==> config.mk <==
export PLATFORM = ihp-sg13g2
export DESIGN_NAME = mag_3bit_com
export DESIGN_NICKNAME = d
export VERILOG_FILES = /design/src/rtl/mag_3bit_com.sv
export SDC_FILE = /design/constraint.sdc
export NUM_CORES = 1
export LEC_CHECK = 0
export ABC_AREA = 0
export BUFFER_PORTS_ARGS = -buffer_cell sg13g2_buf_2
export CELL_PAD_IN_SITES_DETAIL_PLACEMENT = 2
export CELL_PAD_IN_SITES_GLOBAL_PLACEMENT = 2
export CORE_MARGIN = 24
export CORE_UTILIZATION = 35
export DETAILED_ROUTE_END_ITERATION = 10
export GPL_TIMING_DRIVEN = 0
export MAX_ROUTING_LAYER = Metal4
export PLACE_DENSITY = 0.85
export REMOVE_ABC_BUFFERS = 1
export SYNTH_ARGS = -nofsm -noshare
export SYNTH_HDL_FRONTEND = slang
export SYNTH_SLANG_ARGS = --single-unit
==> constraint.sdc <==
create_clock -name clk -period 1.6 [get_ports clk]
set_clock_uncertainty 0.1 [all_clocks]
set_input_delay 0.32 -clock clk [delete_from_list [all_inputs] [get_ports clk]]
set_output_delay 0.32 -clock clk [all_outputs]
set_load 0.01 [all_outputs]
==> src/rtl/mag_3bit_com.sv <==
// Registered unsigned magnitude comparator with one-hot result flags and
// three saturating outcome counters (a > b, b > a, a == b).
module mag_3bit_com #(
  parameter int WIDTH = 3,
  parameter int CNT_W = 8
) (
  input  logic             clk,
  input  logic             rst_n,
  input  logic [WIDTH-1:0] a,
  input  logic [WIDTH-1:0] b,
  input  logic             in_valid,
  input  logic             cnt_clr,
  output logic             Ya,
  output logic             Yb,
  output logic             Ye,
  output logic             out_valid,
  output logic [CNT_W-1:0] cnt_a,
  output logic [CNT_W-1:0] cnt_b,
  output logic [CNT_W-1:0] cnt_e
);

  localparam logic [CNT_W-1:0] CNT_MAX = '1;

  logic             gt, lt, eq;
  logic             ya_d, yb_d, ye_d, out_valid_d;
  logic             ya_q, yb_q, ye_q, out_valid_q;
  logic [CNT_W-1:0] cnt_a_d, cnt_b_d, cnt_e_d;
  logic [CNT_W-1:0] cnt_a_q, cnt_b_q, cnt_e_q;

  always_comb begin
    gt = (a > b);
    lt = (a < b);
    eq = !gt && !lt;

    // NOTE: every signal gets a default before any branch so no latch is inferred.
    ya_d        = ya_q;
    yb_d        = yb_q;
    ye_d        = ye_q;
    out_valid_d = in_valid;
    cnt_a_d     = cnt_a_q;
    cnt_b_d     = cnt_b_q;
    cnt_e_d     = cnt_e_q;

    if (in_valid) begin
      ya_d = gt;
      yb_d = lt;
      ye_d = eq;
      if (gt && cnt_a_q != CNT_MAX) cnt_a_d = cnt_a_q + 1'b1;
      if (lt && cnt_b_q != CNT_MAX) cnt_b_d = cnt_b_q + 1'b1;
      if (eq && cnt_e_q != CNT_MAX) cnt_e_d = cnt_e_q + 1'b1;
    end

    // Clear wins over a coincident count; the flags still update above.
    if (cnt_clr) begin
      cnt_a_d = '0;
      cnt_b_d = '0;
      cnt_e_d = '0;
    end
  end

  // NOTE: sequential state uses non-blocking assignments so all flops update together.
  always_ff @(posedge clk or negedge rst_n) begin
    if (!rst_n) begin
      ya_q        <= 1'b0;
      yb_q        <= 1'b0;
      ye_q        <= 1'b0;
      out_valid_q <= 1'b0;
      cnt_a_q     <= '0;
      cnt_b_q     <= '0;
      cnt_e_q     <= '0;
    end else begin
      ya_q        <= ya_d;
      yb_q        <= yb_d;
      ye_q        <= ye_d;
      out_valid_q <= out_valid_d;
      cnt_a_q     <= cnt_a_d;
      cnt_b_q     <= cnt_b_d;
      cnt_e_q     <= cnt_e_d;
    end
  end

  assign Ya        = ya_q;
  assign Yb        = yb_q;
  assign Ye        = ye_q;
  assign out_valid = out_valid_q;
  assign cnt_a     = cnt_a_q;
  assign cnt_b     = cnt_b_q;
  assign cnt_e     = cnt_e_q;

endmodule

==> results of run 1 <==
metrics by stage:
| step | instances | area [um^2] | TNS (ns) | util (%) |
|---|---|---|---|---|
| after detailed placement | 212 | 3140 | -0.575 | 42.5 |
| after global placement | 200 | 3050 | 0 | 41.3 |
| after global routing | 221 | 3250 | 0 | 44.0 |
| after CTS | 217 | 3210 | 0 | 43.4 |
| after floorplan | 163 | 2710 | 0 | - |
| final | 221 | 3250 | 0 | 44.0 |
worst min-delay path: stages (launching register included):
cell,delay [ns]
dfrbpq_1,0.19
inv_1,0.04
o21ai_1,0.05
cells by family after synthesis:
logic type | synth area share (%)
compound gates | 7.72
xor+xnor | 4.71
buf+inv | 5.69
flops | 49.5
mux | 5.89
simple gates | 26.5
per-layer routing:
layer / part of all wire [%] / up-vias / GRT usage (%) / routed length, um
Metal2: 61 / 640 / 13.5 / 4000
Metal5: 0 / - / - / 0
Metal4: 1.3 / 0 / 0.118 / 88
Metal3: 38 / 14 / 6.49 / 2500
Metal1: - / 708 / - / -
Yosys cell counts:
cell type  number
nand3_1         3
nor3_2          1
o21ai_1         8
a21o_1          3
a21oi_1         7
dfrbpq_1       28
mux2_1          9
nor3_1         14
nor2b_2         1
nand2b_2        1
nand2_1         7
buf_4           1
a221oi_1        1
buf_1           5
nor2_1         23
and4_1          1
and2_1          1
a22oi_1         1
and3_1          1
xnor2_1         9
inv_1          18
nand4_1         7
buf_2           1
nor2b_1         7
nand2b_1        2
nor4_1          4
nand3b_1        1
or3_1           1
nor4_2          2
and3_2          1
a21oi_2         1
power by group through the flow:
stage          sequential (mW)  combinational, mW  clock (mW)
3_3_place_gp             0.985             0.0946           0
6_report                 0.972              0.109       0.262
2_1_floorplan            0.988             0.0423           0
4_1_cts                  0.972              0.109       0.268
5_1_grt                  0.973              0.123       0.297
3_5_place_dp             0.986              0.108           0
state kept, by name, summed over array words and instances, names as in the netlist:
register and cells:
out_valid 1, cnt_a 8, Ye 1, cnt_e 8, Ya 1, Yb 1
cnt_b 8
worst paths after layout:
kind | endpoint | slack [ns] | cells past startpoint
min reg2reg | Yb$_DFFE_PN0P_ | 0.20 | 2
min | Yb$_DFFE_PN0P_ | 0.20 | 2
max reg2reg | cnt_a[7]$_DFFE_PN0P_ | 0.22 | 5
max | cnt_a[3]$_DFFE_PN0P_ | 0.18 | 7
min in group asynchronous | cnt_b[6]$_DFFE_PN0P_ | 0.42 | 2
max in group asynchronous | cnt_e[3]$_DFFE_PN0P_ | 0.65 | 3
repair_timing:
action                                  in CTS  in global routing
hold endpoints to repair                     0                  0
setup buffers                                0                  4
endpoints found under the setup margin       0                  5
gates resized for setup                      0                  1
final cells by class:
class | count | area [um^2] | share of cell area, %
Sequential cell | 28 | 1370 | 42.2
Multi-Input combinational cell | 117 | 1250 | 38.4
Timing Repair Buffer | 53 | 459 | 14.1
Inverter | 18 | 98.0 | 3.01
Clock buffer | 5 | 72.6 | 2.23
==> flow_summary.yaml, run 1 <==
placed_design:
  gp_congestion: 0.588
  port_buffers: 37
  place_ws_ns: -0.132
  hpwl_um: 5350
run:
  drv_cap: 0
power_and_ir_drop:
  pwr-share-seq_pct: 72.4
  power_frac_clock_pct: 19.5
  ir_worst_vdd_mv: 2.88
  switching_share_pct: 16.6
  finalPower_mw: 1.34
  switching_power_uw: 223
  internal-power_mw: 1.12
  p_leak_nw: 261
  powerDensity_nw_per_um2: 413
  comb_power_share_pct: 8.1
die:
  rows: 22
  n_tap_cell: 0
  fp.dieW_um: 137
  die-area_um2: 18800
  core-area_um2: 7380
  ios: 38
  die_h_um: 137
  initial_core_util_pct: 37.5
finish:
  fin_nets: 233
  layout_common_cells: "buf_2 (37), dfrbpq_1 (28), nor2_1 (23)"
  drive_above_1_share_pct: 23.1
  area_growth_pct: 17.3
  num_antenna_cells: 0
  num-fill-cells: 507
  mostFrequentLayoutCell: "buf_2"
critical_path:
  crit_fanout: 8
  crit_type: "input pin to flop"
  crit_start: "b[0]"
  crit_path_end_kind: "flop"
  cp.buffers_inverters: 2
  crit_path_cell_trace: "buf_2 > nor2b_2 > o21ai_1 > a21oi_2 > buf_1 > nor4_2 > mux2_1"
  start_kind: "input pin"
  r2r_start: "cnt_a[0]$_DFFE_PN0P_"
  required_ns: 1.58
  critPathArrivalTime_ns: 1.40
  path_delay_family: "compound AO/OA/AOI/OAI gates"
  critPathSlowestCell: "o21ai_1"
  cpPeakStageDelay_ns: 0.20
cts:
  worstSkewPairLatency_ns: 0.20
  holdBufCountCts: 0
  clock-sinks: 28
  cts_buffers: 5
  clockBufferDepth: 2
  cts_max_level: 2
  root_buffer: "buf_4"
  clk_pin_slew_ns: 0.05
  cts_tree: "built"
yosys:
  syn-cell-area_um2: 2770
  ys_seq_area_share_pct: 49.5
  syn_inst: 170
  synth_area_leaders: "dfrbpq_1 (49%), nor2_1 (6.0%), mux2_1 (5.9%)"
  yosysWarnings: 1
  avgSynthCellArea_um2: 16.3
  ys_seq_elements: 28
  synth_top_cell_by_area: "dfrbpq_1"
  synth_top_area_share_pct: 49.5
  ys_types: 31
global_routing:
  grt_antenna_before_repair: 0
  grt_max_degree: 9
  track_usage_pct: 6.67
  overflow: 0
  grt_pass1_wl_um: 10400
  grt_pass1_vias: 1473
run_status:
  outcome: "completed"
sta:
  maxSlewViolCount: 0
  worstMarginPinSlew_ns: 0.272
  hold_slack_ns: 0.201
  setup_slack_ns: 0.182
  min_period_ns: 1.42
  finalCritPeriodShare_pct: 88.6
  timing.fmax_ghz: 0.705
  drv_fanout: 0
  final-hold-violation-count: 0
  rsz0062_at_grt: "false"
  maxSlewHeadroom_pct: 89.1
  finalSetupViolCount: 0
min_path:
  min-delay-start: "Yb$_DFFE_PN0P_"
  hp-class: "flop to flop"
route:
  detail-route-antenna-nets: 0
  remaining_drc_errors: 0
  drt-initial-drc-count: 89
  vias_per_cell: 6.16
  finalWirelength_um: 6590
  post_drt_wl_per_cell_um: 29.8
  dr.pass1.iters: 4
  vias: 1362
No activity file was read; power rests on OpenSTA's default activity.
==> run 2, diff against run 1 <==
--- a/config.mk
+++ b/config.mk
@@ -10,11 +10,12 @@
 export CELL_PAD_IN_SITES_DETAIL_PLACEMENT = 2
 export CELL_PAD_IN_SITES_GLOBAL_PLACEMENT = 2
 export CORE_MARGIN = 24
-export CORE_UTILIZATION = 35
+export CORE_UTILIZATION = 36
+export CTS_BUF_LIST = sg13g2_buf_8
 export DETAILED_ROUTE_END_ITERATION = 10
 export GPL_TIMING_DRIVEN = 0
 export MAX_ROUTING_LAYER = Metal4
-export PLACE_DENSITY = 0.85
+export PLACE_DENSITY = 0.87
 export REMOVE_ABC_BUFFERS = 1
 export SYNTH_ARGS = -nofsm -noshare
 export SYNTH_HDL_FRONTEND = slang
==> run 2 against run 1 <==
Effect of this change:
- sequential power is 0.5% higher
- non-clock buffer count stayed put
- highest routed layer unchanged
- critical endpoint is now cnt_a[2]$_DFFE_PN0P_
- critical path type unchanged
- count of clock-buffer cells in the layout stayed put
- die area is 1.8% lower
- combinational power hardly changed
- maximum frequency is 3.3% lower
- flip-flop and latch count stayed put
==> flow_summary.yaml, run 2 (synthesis gave the netlist of run 1 again) <==
critical_path:
  path_delay_family: "compound AO/OA/AOI/OAI gates"
  start_kind: "input pin"
  crit_type: "input pin to flop"
  cpPeakStageDelay_ns: 0.20
  crit_start: "b[0]"
  critPathSlowestCell: "buf_1"
  r2r_start: "cnt_e[0]$_DFFE_PN0P_"
  crit_fanout: 8
  cp.buffers_inverters: 2
  crit_path_end_kind: "flop"
  crit_path_cell_trace: "buf_2 > nor2b_2 > o21ai_1 > a21oi_2 > buf_1 > nor3_1 > mux2_1"
  required_ns: 1.53
  critPathArrivalTime_ns: 1.39
global_routing:
  grt_antenna_before_repair: 0
  grt_pass1_wl_um: 10900
  grt_pass1_vias: 1508
  track_usage_pct: 7.42
  overflow: 0
  grt_max_degree: 9
die:
  n_tap_cell: 0
  ios: 38
  die_h_um: 136
  rows: 22
  fp.dieW_um: 136
  core-area_um2: 7260
  initial_core_util_pct: 38.2
  die-area_um2: 18400
cts:
  cts_buffers: 5
  cts_max_level: 2
  clockBufferDepth: 2
  cts_tree: "built"
  clk_pin_slew_ns: 0.03
  root_buffer: "buf_8"
  clock-sinks: 28
  worstSkewPairLatency_ns: 0.14
  cts_resized: 0
power_and_ir_drop:
  p_leak_nw: 256
  internal-power_mw: 1.24
  switching_share_pct: 16.5
  comb_power_share_pct: 7.4
  ir_worst_vdd_mv: 5.83
  pwr-share-seq_pct: 65.8
  powerDensity_nw_per_um2: 451
  switching_power_uw: 245
  power_frac_clock_pct: 26.7
  finalPower_mw: 1.48
sta:
  final-hold-violation-count: 0
  min_period_ns: 1.47
  timing.fmax_ghz: 0.682
  drv_fanout: 0
  fin_tns_setup_ns: 0
  worstMarginPinSlew_ns: 0.407
  finalSetupViolCount: 0
  maxSlewHeadroom_pct: 83.8
  maxSlewViolCount: 0
  rsz0062_at_grt: "false"
  finalCritPeriodShare_pct: 91.7
finish:
  area_growth_pct: 18.7
  fin_nets: 233
  fin_cells: 221
  stdcell_area_um2: 3290
  drive_above_1_share_pct: 22.6
  final_core_util_pct: 45.3
  num_antenna_cells: 0
  layout_common_cells: "buf_2 (37), dfrbpq_1 (28), nor2_1 (23)"
  mostFrequentLayoutCell: "buf_2"
route:
  post_drt_wl_per_cell_um: 30.9
  finalWirelength_um: 6830
  vias: 1362
  detail-route-antenna-nets: 0
  dr.pass1.iters: 4
  drt-initial-drc-count: 71
  remaining_drc_errors: 0
  vias_per_cell: 6.16
placed_design:
  dp_cells: 213
  hpwl_um: 5450
  place_area_um2: 3140
  gp_congestion: 0.585
  port_buffers: 37
min_path:
  min-delay-start: "Ya$_DFFE_PN0P_"
  hp-class: "flop to flop"
run_status:
  outcome: "completed"
run:
  drv_cap: 0
==> run 2: power by group through the flow <==
stage          sequential, mW  clock, mW  combinational [mW]
2_1_floorplan           0.988          0              0.0423
3_3_place_gp            0.985          0              0.0940
3_5_place_dp            0.986          0               0.110
4_1_cts                 0.977      0.404               0.110
5_1_grt                 0.979      0.428               0.125
6_report                0.977      0.397               0.110
==> run 2: cell type report <==
cell class	instances	area [um^2]
clock buffers	5	118
fillers	491	3980
inverters	18	98.0
multi-input cells	117	1240
flip-flops and latches	28	1370
repair buffers	53	459
==> run 2: worst paths after layout <==
kind	endpoint	slack, ns	depth (start not counted)
min in group asynchronous	cnt_e[6]$_DFFE_PN0P_	0.40	2
max reg2reg	cnt_e[3]$_DFFE_PN0P_	0.20	5
min	Ya$_DFFE_PN0P_	0.20	2
max in group asynchronous	cnt_e[5]$_DFFE_PN0P_	0.39	4
min reg2reg	Ya$_DFFE_PN0P_	0.20	2
max	cnt_a[2]$_DFFE_PN0P_	0.13	7
==> run 2: timing repair <==
action / CTS / global route
setup endpoints to repair: 0 / 3
setup buffers: 0 / 3
hold buffers: 0 / 0
==> run 2: per-stage QoR <==
step	setup slack, ns	hold WS, ns
2_1_floorplan	0.298	0.191
3_3_place_gp	0.0654	0.185
3_5_place_dp	-0.0519	0.197
4_1_cts	0.0806	0.207
5_1_grt	0.0247	0.222
6_report	0.133	0.202
==> run 2: worst min-delay path: stages, from the launching register on <==
cell,delay [ns]
dfrbpq_1,0.18
nand2b_1,0.04
o21ai_1,0.04
==> run 2: routing by layer <==
metal	global-route usage (%)	vias up	wire (um)
Metal1	-	703	-
Metal2	15.2	651	4170
Metal5	-	-	0
Metal4	0.102	0	58
Metal3	7.03	8	2600
==> run 3, diff against run 2 <==
--- a/config.mk
+++ b/config.mk
@@ -14,7 +14,6 @@
 export CTS_BUF_LIST = sg13g2_buf_8
 export DETAILED_ROUTE_END_ITERATION = 10
 export GPL_TIMING_DRIVEN = 0
-export MAX_ROUTING_LAYER = Metal4
 export PLACE_DENSITY = 0.87
 export REMOVE_ABC_BUFFERS = 1
 export SYNTH_ARGS = -nofsm -noshare
==> run 3 against run 2 <==
Effect of this change:
- worst setup slack got worse by 0.00053 ns
- combinational power is essentially flat
- core utilization unchanged
- register-to-register slack is essentially flat
- hold slack is essentially flat
- power is essentially flat
==> flow_summary.yaml, run 3 (synthesis gave the netlist of run 1 again) <==
route:
  remaining_drc_errors: 0
  drt-initial-drc-count: 65
  vias_per_cell: 6.25
  detail-route-antenna-nets: 0
  dr.pass1.iters: 4
  topRoutingLayerUsed: "Metal4"
  metal3RoutedLength_um: 2620
  metal4_length_um: 97
  wl_metal2_um: 4120
  post_drt_wl_per_cell_um: 30.9
  finalWirelength_um: 6840
  vias: 1381
global_routing:
  grt_pass1_wl_um: 10800
  grt_pass1_vias: 1508
  track_usage_pct: 5.34
  grt_max_degree: 9
  overflow: 0
  grt_antenna_before_repair: 0
die:
  die_h_um: 136
  fp.dieW_um: 136
  n_tap_cell: 0
  die-area_um2: 18400
  rows: 22
  initial_core_util_pct: 38.2
  core-area_um2: 7260
  ios: 38
critical_path:
  required_ns: 1.53
  critPathSlowestCell: "o21ai_1"
  start_kind: "input pin"
  cpPeakStageDelay_ns: 0.20
  r2r_cells: 5
  critPathArrivalTime_ns: 1.39
  crit_fanout: 8
  crit_path_cell_trace: "buf_2 > nor2b_2 > o21ai_1 > a21oi_2 > buf_1 > nor3_1 > mux2_1"
  worst-path-stages: 7
  crit_type: "input pin to flop"
  crit_path_end_kind: "flop"
  cp.buffers_inverters: 2
  path_delay_family: "compound AO/OA/AOI/OAI gates"
cts:
  cts_resized: 0
  clock-sinks: 28
  holdBufCountCts: 0
  worstSkewPairLatency_ns: 0.14
  cts_max_level: 2
  clk_pin_slew_ns: 0.03
  root_buffer: "buf_8"
  post-cts-setup-buffers: 0
  clockBufferDepth: 2
  cts_buffers: 5
  cts_tree: "built"
sta:
  worstMarginPinSlew_ns: 0.407
  finalSetupViolCount: 0
  timing.fmax_ghz: 0.682
  maxSlewViolCount: 0
  min_period_ns: 1.47
  drv_fanout: 0
  rsz0062_at_grt: "false"
  maxSlewHeadroom_pct: 83.8
  final-hold-violation-count: 0
  finalCritPeriodShare_pct: 91.7
placed_design:
  hpwl_um: 5450
  port_buffers: 37
  gp_congestion: 0.476
run:
  drv_cap: 0
run_status:
  outcome: "completed"
finish:
  num_antenna_cells: 0
  layout_common_cells: "buf_2 (37), dfrbpq_1 (28), nor2_1 (23)"
  num-fill-cells: 491
  area_growth_pct: 18.7
  mostFrequentLayoutCell: "buf_2"
  final_core_util_pct: 45.3
  fin_nets: 233
  drive_above_1_share_pct: 22.6
min_path:
  hp-class: "flop to flop"
  whs_path_depth: 2
power_and_ir_drop:
  p_leak_nw: 256
  switching_power_uw: 245
  comb_power_share_pct: 7.4
  finalPower_mw: 1.48
  internal-power_mw: 1.24
  switching_share_pct: 16.5
  pwr-share-seq_pct: 65.8
  powerDensity_nw_per_um2: 451
  ir_worst_vdd_mv: 5.83
  power_frac_clock_pct: 26.8
run 3: cell counts in the layout (fill, tap and decap cells not counted):
Identical to the previous run, type by type.
run 3: metrics by stage:
stage | TNS, ns | instances | hold WS [ns] | cell area [um^2] | worst slack [ns]
after global placement | 0 | 200 | 0.185 | 3050 | 0.0654
after CTS | 0 | 218 | 0.207 | 3260 | 0.0806
after detailed placement | -0.214 | 213 | 0.197 | 3140 | -0.0519
after global routing | 0 | 221 | 0.222 | 3290 | 0.0243
after floorplan | 0 | 163 | 0.191 | 2710 | 0.298
final | 0 | 221 | 0.202 | 3290 | 0.133
run 3: layout make-up:
cell class                 count  area (um^2)  share of cell area, %
multi-input combinational    117         1240                   37.8
timing repair buffer          53          459                   14.0
clock buffer                   5          118                   3.59
inverter                      18         98.0                   2.98
sequential                    28         1370                   41.7
run 3: worst paths after layout:
path / startpoint / to / slack, ns
min in group asynchronous: rst_n / cnt_e[6]$_DFFE_PN0P_ / 0.40
min reg2reg: Ya$_DFFE_PN0P_ / Ya$_DFFE_PN0P_ / 0.20
min: Ya$_DFFE_PN0P_ / Ya$_DFFE_PN0P_ / 0.20
max in group asynchronous: rst_n / cnt_e[5]$_DFFE_PN0P_ / 0.40
max reg2reg: cnt_e[0]$_DFFE_PN0P_ / cnt_e[3]$_DFFE_PN0P_ / 0.19
max: b[0] / cnt_a[2]$_DFFE_PN0P_ / 0.13
run 3: power by group through the flow:
stage	Clock [mW]	Combinational, mW	Sequential [mW]
after global placement	0	0.0940	0.985
final	0.398	0.110	0.977
after CTS	0.404	0.110	0.977
after detailed placement	0	0.110	0.986
after global routing	0.428	0.124	0.979
after floorplan	0	0.0423	0.988
run 3: layer usage:
layer / GRT usage (%) / vias up
Metal4: 0.102 / 0
Metal2: 15.2 / 656
Metal5: 0 / -
Metal1: - / 708
Metal3: 7.07 / 17
run 3: tightest hold or removal path, delay by kind of cell (launching register included):
family | cells | cell delay (ns)
AOI/OAI and AO/OA | 1 | 0.04
DFF | 1 | 0.18
and+or+nand+nor | 1 | 0.04
